$ cat src/rtl/program_rom.sv
// ---------------------------------------------------------------------------
// program_rom
//
// Read-only program/data store for the 8-bit teaching CPU. It holds 16 words
// of 8 bits, addressed by the program counter or the memory-address register.
// The addressed word is returned combinationally for instruction fetch and
// operand load. A one-cycle registered copy is also provided for pipelined
// consumers downstream.
//
// Word format: [7:4] opcode, [3:0] operand address.
// Opcodes: LDA=0x0, ADD=0x1, SUB=0x2, OUT=0xE, HLT=0xF.
//
// Ports:
//   clk        in   1  system clock, rising-edge active
//   rst        in   1  synchronous active-high reset (registered copy only)
//   rom_addr   in   4  word address 0x0-0xF
//   rom_out    out  8  combinational read data for rom_addr
//   rom_out_q  out  8  rom_out registered on clk, cleared by rst
// ---------------------------------------------------------------------------
module program_rom (
  input  logic       clk,
  input  logic       rst,
  input  logic [3:0] rom_addr,
  output logic [7:0] rom_out,
  output logic [7:0] rom_out_q
);

  // Opcode fields, used to keep the program listing below readable.
  localparam logic [3:0] OP_LDA = 4'h0;
  localparam logic [3:0] OP_ADD = 4'h1;
  localparam logic [3:0] OP_SUB = 4'h2;
  localparam logic [3:0] OP_OUT = 4'hE;
  localparam logic [3:0] OP_HLT = 4'hF;

  logic [7:0] w_romData;
  logic [7:0] r_romOutQ;

  // Address decode for the fixed contents. The default branch matters in
  // simulation: an address containing X or Z bits matches none of the
  // explicit items and falls through to 0x00, so the read data never goes X.
  always_comb begin
    w_romData = 8'h00;
    case (rom_addr)
      4'h0:    w_romData = {OP_LDA, 4'h9};
      4'h1:    w_romData = {OP_ADD, 4'hA};
      4'h2:    w_romData = {OP_ADD, 4'hB};
      4'h3:    w_romData = {OP_SUB, 4'hC};
      4'h4:    w_romData = {OP_OUT, 4'h0};
      4'h5:    w_romData = {OP_HLT, 4'h0};
      4'h6:    w_romData = 8'h00;
      4'h7:    w_romData = 8'h00;
      4'h8:    w_romData = 8'h00;
      4'h9:    w_romData = 8'h10;
      4'hA:    w_romData = 8'h14;
      4'hB:    w_romData = 8'h18;
      4'hC:    w_romData = 8'h04;
      4'hD:    w_romData = 8'h00;
      4'hE:    w_romData = 8'h00;
      4'hF:    w_romData = 8'h00;
      default: w_romData = 8'h00;
    endcase
  end

  // Registered copy for pipelined consumers. Reset only clears this copy;
  // the combinational read path keeps tracking the address during reset.
  always_ff @(posedge clk) begin
    if (rst) begin
      r_romOutQ <= 8'h00;
    end else begin
      r_romOutQ <= w_romData;
    end
  end

  assign rom_out   = w_romData;
  assign rom_out_q = r_romOutQ;

endmodule

$ cat config.mk
export PLATFORM = asap7
export DESIGN_NAME = program_rom
export DESIGN_NICKNAME = d
export VERILOG_FILES = /design/src/rtl/program_rom.sv
export SDC_FILE = /design/constraint.sdc
export NUM_CORES = 1
export LEC_CHECK = 0
export ABC_AREA = 1
export BUFFER_PORTS_ARGS = -buffer_cell BUFx2_ASAP7_75t_R
export CAP_MARGIN = 25
export CORE_AREA = 1 1 5.1 5.3
export CORNER = TC
export DETAILED_ROUTE_END_ITERATION = 12
export DIE_AREA = 0 0 6.1 6.3
export GPL_TIMING_DRIVEN = 0
export PLACE_DENSITY = 0.69
export SYNTH_ARGS = -nofsm -noshare
export SYNTH_HDL_FRONTEND = slang
export SYNTH_SLANG_ARGS = --single-unit
export TNS_END_PERCENT = 30
$ cat constraint.sdc
# times in ps, capacitances in fF
create_clock -name clk -period 191 [get_ports clk]
set_input_delay 9.55 -clock clk [delete_from_list [all_inputs] [get_ports clk]]
set_output_delay 9.55 -clock clk [all_outputs]
set_load 0.5 [all_outputs]
After elaboration in Yosys (flattened, before gate mapping)
Memories as Yosys holds them, arrays and structs flattened.
Index checks and enable logic that the tools add are counted.

operators by class
  eq/ne operators = 0
  muxes and demuxes = 0
  shift-type cells = 0
  add/sub/neg operators = 0
  divide/modulo/power cells = 0
  bitwise logic cells = 0
  reduce and logical (&&, ||, !) cells = 0
  order comparisons = 0
  $mul = 0

storage, ports and cells
  logic and storage cells = 2
  bits in writable memories = 0
  output and inout port bits = 16
  latch bits = 0
  ROM bits = 128
  memories = 1
  bits in registers = 8

memory list
  memory            words  width  rd ports  clocked after Yosys merged registers in  write ports  RTL line  RTL
  (name not given)  16     8      1         0                                        0            43        case (rom_addr)

Longest topological paths before layout
Gate-level depths: netlist (run 1).
An unclocked memory read counts as a cell.

  word-level depth = 1
  gate-level depth with buffers = 5
  gate-level depth less buffers = 4

Least setup slack after synthesis (run 1)
Ideal clock, no wire load.

  path kind = input -> register
  start = input rom_addr[1]
  end = register r_romOutQ[5] (netlist: rom_out_q[5])
  stages = 5
  arrival = 85.7 ps
  data required time = 170.5 ps
  library setup time = 20.5 ps
  slack = 84.8 ps
  path buffers = 1
  path through = BUFx6f -> INVx3 -> AND3x4 -> INVx3 -> AOI21x1

on the way
  cells in the longest elaborated chain, start to end = 1

RTL lines
  element               RTL line  RTL
  from (decl)           23        input logic [3:0] rom_addr,
  $mem_v2 16x8          -
  to (signal assigned)  70        r_romOutQ <= w_romData;
  to (decl)             36        logic [7:0] r_romOutQ;

No other way between the ends.
A chain may end at the register's enable or synchronous reset.

==> results of run 1 <==
==> cells in the mapped netlist, drive strengths merged <==
cell type  count
AND2           4
AND3           3
AND4           1
AO21           1
AOI21          3
AOI211         1
BUF            3
DFFHQN         7
INV           14
NAND2          5
NAND3          1
NOR2           3
OAI21          2
XNOR2          1
==> worst max-delay path by stage <==
stage	slack (ps)	endpoint	startpoint
after floorplan	85	rom_out_q[5]	rom_addr[1]
after global placement	54	rom_out[5]	rom_addr[3]
after detailed placement	53	rom_out[5]	rom_addr[3]
after CTS	47	rom_out_q[7]	rom_out_q[6]
after global routing	43	rom_out_q[7]	rom_out_q[6]
final	48	rom_out_q[7]	rom_out_q[6]
==> area by class of cell <==
| cell class | count | area, µm² |
|---|---|---|
| buffer | 3 | 0.292 |
| sequential | 7 | 2.04 |
| tap | 30 | 0.875 |
| clock buffer | 4 | 0.292 |
| multi-input combinational | 25 | 2.83 |
| timing repair buffer | 21 | 1.53 |
| inverter | 14 | 0.685 |
| fill | 98 | 7.86 |
==> power by group through the flow <==
stage          Clock (µW)  Sequential, µW  Combinational [µW]
2_1_floorplan           0            47.4                15.0
6_report             36.0            46.2                24.6
4_1_cts              36.6            46.2                25.0
3_3_place_gp            0            47.4                24.5
3_5_place_dp            0            47.4                24.7
5_1_grt              37.8            46.2                26.3
==> layout by cell type, fill, tap and decap left out <==
cell type | Yosys | layout
BUFx2 | 2 | 27
INVx1 | 11 | 11
DFFHQNx1 | 7 | 7
NAND2x1 | 5 | 5
NOR2x1 | 3 | 3
AOI21x1 | 3 | 3
INVx3 | 2 | 2
AND2x4 | 2 | 2
OAI21x1 | 2 | 2
AND3x1 | 2 | 2
AND2x2 | 2 | 2
BUFx6f | 1 | 1
AND3x4 | 1 | 1
INVx2 | 1 | 1
AO21x2 | 1 | 1
NAND3x1 | 1 | 1
XNOR2x2 | 1 | 1
AOI211x1 | 1 | 1
AND4x1 | 1 | 1
==> metal layers <==
layer	vias up	share of wire	GRT usage
M1	193	-	-
M7	-	0	0
M3	26	0.45	0.0586
M2	198	0.30	0.0533
M5	0	0.091	0.0370
M6	0	0	0
M4	12	0.14	0.0172
==> metrics by stage <==
| stage | utilization | total power [µW] | area [µm²] | worst slack (ps) | instances |
|---|---|---|---|---|---|
| finish | 0.521 | 107 | 8.54 | 48.2 | 104 |
| global placement | 0.499 | 71.9 | 8.18 | 53.7 | 99 |
| detailed placement | 0.499 | 72.1 | 8.18 | 52.8 | 99 |
| floorplan | - | 62.4 | 5.85 | 84.8 | 49 |
| global route | 0.521 | 110 | 8.54 | 42.9 | 104 |
| CTS | 0.521 | 108 | 8.54 | 47.2 | 104 |
==> cell families after synthesis <==
kind of cell / synth area share
AOI/OAI and AO/OA: 0.147
xor gates and xnor gates: 0.0274
buffers and inverters: 0.167
DFF: 0.349
and+or+nand+nor: 0.309
==> impl_metrics.yaml, run 1 <==
sta:
  rsz0062_at_grt: "no"
  post-route-period-util: 0.748
  fmax_ghz: 7.00
  hold_ws_ps: 1.32
  period_minus_slack_ps: 143
  fin_setup_tns_ps: 0
  setup_viol: 0
  maxSlewHeadroom: 0.867
  drv_slew: 0
  worstMarginPinSlew_ps: 42.7
  hold_viol: 0
power:
  p_comb_frac: 0.230
  seq_power_share: 0.432
  swShare: 0.260
  power.leakage_uw: 0.00716
  p_sw_uw: 27.8
  p_int_uw: 79.1
  powerDensity_mw_per_mm2: 12500
  peakVddDrop_v: 0.00290
  clkPwrFrac: 0.337
setup_path:
  critical_path_required_ps: 181
  worstPathCellList: "INVx1, BUFx2, BUFx2"
  max_stage_delay_ps: 49
  cp_max_fo: 2
  crit_type: "reg -> out"
  slowest_stage: "DFFHQNx1"
  cp.buffers_inverters: 3
  endpoint_kind: "output pin"
  critical-path-top-delay-family: "flip-flops"
  cp-start-kind: "flop"
  critPathArrivalTime_ps: 133
  worst_path_most_repeated_cell: "BUFx2"
  path_depth: 3
outcome:
  status: "finished, final reports clean"
floorplanning:
  die_x_um: 6.10
  start_util: 0.356
  die_h_um: 6.30
  row_count: 15
  core_um2: 16.4
  dieArea_um2: 38.4
  floorplan.io_pins: 22
cells_and_area:
  syn2layout_area_growth_pct: 46.1
  final_nets: 81
  antenna-diode-count: 0
  largest_reg_flops: 7
  drive_above_1_share: 0.514
detailed_routing:
  wl_m2_um: 26
  ant_nets: 0
  dr_wl_m3_um: 40
  drt_iter0_drc: 2
  drt_first_pass_iters: 2
  routed_via_density: 4.13
  routed_wl_um: 88
  drc: 0
  wl_m4_um: 12
  num_vias: 429
  wl_per_cell_um: 0.846
global_route:
  grt_usage: 0.0333
  grt_pass1_wl_um: 156
  grt_pass1_vias: 425
  grt_max_degree: 7
  grt-ovfl-total: 0
clock_network:
  cts.htree.levels: 1
  cts.sinks: 7
  clkSlewWorstSetupHoldPaths_ps: 14
  cts_root_buf: "BUFx2"
  cts_tree: "built"
  clk_path_buf_depth: 2
  cts_hold_buffers: 1
  cts_setup_buffers: 0
  cts_buffers: 3
  cts_resized: 0
synth:
  yosys.area.top_type: "DFFHQNx1"
  ys_ff_latch: 7
  mappedNetlistArea_um2: 5.85
  ys_types: 19
  yosys-top-cells-area: "DFFHQNx1 (35%), INVx1 (8.2%), NAND2x1 (7.5%), AOI21x1 (6.0%), AND2x4 (5.0%)"
  syn_avg_cell_area_um2: 0.119
  synth-warning-count: 1
  synthCells: 49
  ys_seq_area_frac: 0.349
  yosysTopAreaCellShare: 0.349
  synth_fp_nets: 55
place:
  gp_congestion: 0.470
  dp_hpwl_um: 83.1
  portBuffers: 20
worst_hold_path:
  hold_path_class: "in -> reg"
  hold_start: "rom_addr[1]"
  hold_depth: 3
  hold_end: "rom_out_q[1]"
job:
  drv_cap: 0
(Power assumes the default switching activity.)
==> inputs of run 2 (changes only) <==
Settings changed: ABC_AREA 1 to 0, PLACE_DENSITY 0.69 to 0.68.
Clock period 191 ps to 150 ps, I/O delays scaled along.
==> run 2 against run 1 <==
Effect of this change: die area stayed put; utilization is 0.80 points lower; cell count is 2.9% higher; synthesized cell count is 6.1% higher; via count is 3.3% higher; power is 27% higher; routed wire length is 3.4% higher; worst setup slack worse by 39 ps; critical path type unchanged.
==> impl_metrics.yaml, run 2 <==
global_route:
  grt_max_degree: 10
  grt_usage: 0.0341
  grt_pass1_vias: 437
  grt_pass1_wl_um: 160
  grt-ovfl-total: 0
clock_network:
  cts_tree: "built"
  cts_buffers: 3
  cts_root_buf: "BUFx2"
  cts.sinks: 7
  cts_setup_buffers: 0
  clk_path_buf_depth: 2
  cts.htree.levels: 1
  clkSlewWorstSetupHoldPaths_ps: 14
sta:
  fmax_ghz: 7.12
  drv_slew: 0
  setup_viol: 0
  rsz0062_at_grt: "no"
  post-route-period-util: 0.936
  fin_setup_tns_ps: 0
  setup_ws_ps: 9.53
  worstMarginPinSlew_ps: 35.7
  maxSlewHeadroom: 0.888
  period_minus_slack_ps: 140
  hold_viol: 0
cells_and_area:
  layout_common_cells: "BUFx2 (28), INVx1 (16), DFFHQNx1 (7)"
  antenna-diode-count: 0
  layout.cells.most_common: "BUFx2"
  syn2layout_area_growth_pct: 47.2
  multi_input_area_um2: 2.46
  ff_latch_area_um2: 2.04
  final_nets: 84
  largest_reg_flops: 7
  fillers: 109
  finish.utilization: 0.513
  drive_above_1_share: 0.571
setup_path:
  cp_max_fo: 2
  cp-start-kind: "flop"
  critical-path-top-delay-family: "flip-flops"
  cp.buffers_inverters: 3
  slowest_stage: "DFFHQNx1"
  worst_path_most_repeated_cell: "BUFx2"
  worstPathCellList: "INVx1, BUFx2, BUFx2"
  critPathArrivalTime_ps: 133
  critical_path_required_ps: 143
  crit_type: "reg -> out"
  max_stage_delay_ps: 49
  endpoint_kind: "output pin"
synth:
  yosys-top-cells-area: "DFFHQNx1 (36%), INVx1 (12%), OA21x2 (7.1%), AND2x2 (6.1%), BUFx6f (5.1%)"
  ys_ff_latch: 7
  synth-warning-count: 1
  syn_avg_cell_area_um2: 0.110
  yosys.area.top_type: "DFFHQNx1"
  yosysTopAreaCellShare: 0.357
  synth_commonest_cells: "INVx1 (16), DFFHQNx1 (7), AND2x2 (4), OA21x2 (4)"
  mappedNetlistArea_um2: 5.72
  synth_most_common_cell: "INVx1"
  ys_types: 17
  synth_fp_nets: 58
  synthCells: 52
  async_flop_share: 0
  ys.flop_type: "DFFHQNx1"
  ys_seq_area_frac: 0.357
detailed_routing:
  ant_nets: 0
  wl_per_cell_um: 0.850
  routed_wl_um: 91
  drc: 0
  drt_iter0_drc: 0
  num_vias: 443
  drt_first_pass_iters: 1
  routed_via_density: 4.14
power:
  p_int_uw: 104
  clkPwrFrac: 0.334
  p_comb_frac: 0.232
  seq_power_share: 0.434
  p_sw_uw: 31.9
  swShare: 0.236
  p_total_uw: 135
  powerDensity_mw_per_mm2: 16100
  peakVddDrop_v: 0.00390
  power.leakage_uw: 0.00752
floorplanning:
  dieArea_um2: 38.4
  start_util: 0.348
  row_count: 15
  core_um2: 16.4
  floorplan.io_pins: 22
  die_x_um: 6.10
  die_h_um: 6.30
place:
  dp_slack_ps: 7.44
  gp_congestion: 0.458
  dp_hpwl_um: 83.4
  portBuffers: 19
worst_hold_path:
  hold_path_class: "in -> reg"
job:
  drv_cap: 0
outcome:
  status: "finished, final reports clean"
## run 2: cell count changes after synthesis, sizes merged, moves of 2 or more
cell   delta
NAND2     -4
OR3       +2
BUF       +2
AOI21     -3
OA21      +4
OAI21     -2
OR2       +2
INV       +2
## run 2: what timing repair did
action / in CTS / in global routing
endpoints found under the hold margin: 2 / 0
gates resized for setup: 0 / 0
hold buffers: 2 / 0
## run 2: cell type report
cell class | count | area share
sequential | 7 | 0.243
timing repair buffer | 21 | 0.182
multi-input combinational | 24 | 0.293
inverter | 16 | 0.0832
buffer | 5 | 0.0607
tap | 30 | 0.104
clock buffer | 4 | 0.0347
## run 2: logic make-up (layout without fill, tap and decap cells)
group / after synthesis / count (layout) / share of synthesized area
DFF: 7 / 7 / 0.357
xor gates and xnor gates: 2 / 2 / 0.0587
buffers and inverters: 21 / 46 / 0.212
AOI/OAI and AO/OA: 6 / 6 / 0.112
and+or+nand+nor: 16 / 16 / 0.260
## run 2: power groups by stage
stage          logic (µW)  registers, µW  clock network [µW]
3_3_place_gp         30.7           60.3                   0
5_1_grt              33.1           58.7                49.2
4_1_cts              31.9           58.7                45.9
6_report             31.4           58.8                45.3
3_5_place_dp         31.0           60.3                   0
2_1_floorplan        20.4           60.3                   0
## run 2: worst min-delay path, cell delays in order
cell and delay, ps:
BUFx2 23, OR4x2 20, INVx1 6
## run 2: worst paths after layout
path	endpoint	slack, ps	startpoint	cells past startpoint
setup / recovery	rom_out_q[7]	10	rom_out_q[6]	3
hold / removal	rom_out_q[1]	7	rom_addr[3]	3
## run 2: layer usage
| layer | routed length [µm] | track usage | vias to the layer above |
|---|---|---|---|
| M2 | 26 | 0.0472 | 203 |
| M6 | 0 | 0 | 0 |
| M4 | 14 | 0.0241 | 13 |
| M5 | 8 | 0.0359 | 0 |
| M3 | 42 | 0.0627 | 29 |
| M7 | 0 | 0 | - |
| M1 | - | - | 198 |
## run 2: through the flow
| stage | cells | area, µm² | hold slack [ps] |
|---|---|---|---|
| final | 107 | 8.41 | 7.16 |
| after global routing | 107 | 8.41 | 5.94 |
| after CTS | 107 | 8.41 | 7.30 |
| after detailed placement | 101 | 7.98 | 31.0 |
| after global placement | 101 | 7.98 | 30.7 |
| after floorplan | 52 | 5.72 | 16.1 |
==> inputs of run 3 (changes only) <==
Settings changed: PLACE_DENSITY 0.68 to 0.73.
==> run 3 against run 2 <==
Effect of this change: sequential share of layout area unchanged; combinational power hardly changed; first-iteration DRC count grew 2; hold slack improved by 0.21 ps; utilization did not move; fmax down 0.29%; critical path type unchanged; largest cell class unchanged.
==> impl_metrics.yaml, run 3 (same netlist as run 2, synthesis figures left out) <==
detailed_routing:
  wl_per_cell_um: 0.813
  drt_first_pass_iters: 2
  routed_via_density: 4.05
  drc: 0
  dr_wl_m3_um: 35
  wl_m2_um: 28
  wl_m4_um: 15
  ant_nets: 0
  num_vias: 433
  drt_iter0_drc: 2
  routed_wl_um: 87
global_route:
  grt_usage: 0.0333
  grt_pass1_wl_um: 153
  grt-ovfl-total: 0
  grt_max_degree: 10
  grt_pass1_vias: 442
sta:
  maxSlewHeadroom: 0.886
  post-route-period-util: 0.939
  setup_viol: 0
  drv_slew: 0
  fmax_ghz: 7.10
  period_minus_slack_ps: 141
  rsz0062_at_grt: "no"
  hold_viol: 0
  fin_setup_tns_ps: 0
  worstMarginPinSlew_ps: 36.4
  hold_ws_ps: 7.37
  setup_ws_ps: 9.11
cells_and_area:
  final_nets: 84
  syn2layout_area_growth_pct: 47.2
  antenna-diode-count: 0
  layout.cells.most_common: "BUFx2"
  layoutNonFillerInstCount: 107
  drive_above_1_share: 0.571
  fillers: 119
  largest_reg_flops: 7
  layout_common_cells: "BUFx2 (28), INVx1 (16), DFFHQNx1 (7)"
clock_network:
  clkSlewWorstSetupHoldPaths_ps: 14
  cts_resized: 0
  cts_root_buf: "BUFx2"
  cts_buffers: 3
  clk_path_buf_depth: 2
  cts_tree: "built"
  cts.sinks: 7
  cts.htree.levels: 1
power:
  powerDensity_mw_per_mm2: 16100
  p_total_uw: 136
  power.leakage_uw: 0.00752
  peakVddDrop_v: 0.00321
floorplanning:
  die_h_um: 6.30
  start_util: 0.348
  row_count: 15
  floorplan.io_pins: 22
  core_um2: 16.4
  dieArea_um2: 38.4
  die_x_um: 6.10
place:
  dp_hpwl_um: 78.1
  dp_slack_ps: 7.97
  dp.cells: 101
  gp_congestion: 0.464
  portBuffers: 19
setup_path:
  cp-start-kind: "flop"
  critical_path_required_ps: 143
  endpoint_kind: "output pin"
  cp_max_fo: 2
  critPathArrivalTime_ps: 133
  crit_type: "reg -> out"
job:
  drv_cap: 0
outcome:
  status: "finished, final reports clean"
worst_hold_path:
  hold_path_class: "in -> reg"
-- run 3: cell counts in the layout (fill, tap and decap cells not counted) --
No cell type changed its count.
-- run 3: power by group --
part,switching [µW],total (µW),internal (µW)
Clock,18.8,45.5,26.8
Sequential,0.583,58.8,58.2
Combinational,12.7,31.3,18.6
-- run 3: final timing paths --
path | start | cells past startpoint | endpoint
worst max-delay path | rom_out_q[6] | 3 | rom_out_q[7]
worst min-delay path | rom_addr[3] | 3 | rom_out_q[1]
-- run 3: timing repair --
action | CTS | global route
hold endpoints to repair | 2 | 0
hold buffers | 2 | 0
setup buffers | 0 | 0
-- run 3: cell type report --
class | count | area (µm²) | area share
Multi-Input combinational cell | 24 | 2.46 | 0.293
Sequential cell | 7 | 2.04 | 0.243
Timing Repair Buffer | 21 | 1.53 | 0.182
Tap cell | 30 | 0.875 | 0.104
Inverter | 16 | 0.700 | 0.0832
Buffer | 5 | 0.510 | 0.0607
Clock buffer | 4 | 0.292 | 0.0347
-- run 3: critical path, cell delays in order, from the launching register on --
cell and delay [ps]:
DFFHQNx1 49, INVx1 11, BUFx2 19, BUFx2 17
-- run 3: stage by stage --
step	cell area (µm²)	util
4_1_cts	8.41	0.513
2_1_floorplan	5.72	-
5_1_grt	8.41	0.513
3_3_place_gp	7.98	0.486
6_report	8.41	0.513
3_5_place_dp	7.98	0.486
-- run 3: layer usage --
metal,GRT usage,up-vias,share of wire
M1,-,198,-
M6,0,0,0
M2,0.0503,196,0.32
M5,0.0403,0,0.092
M3,0.0537,28,0.40
M4,0.0241,11,0.17
M7,0,-,0
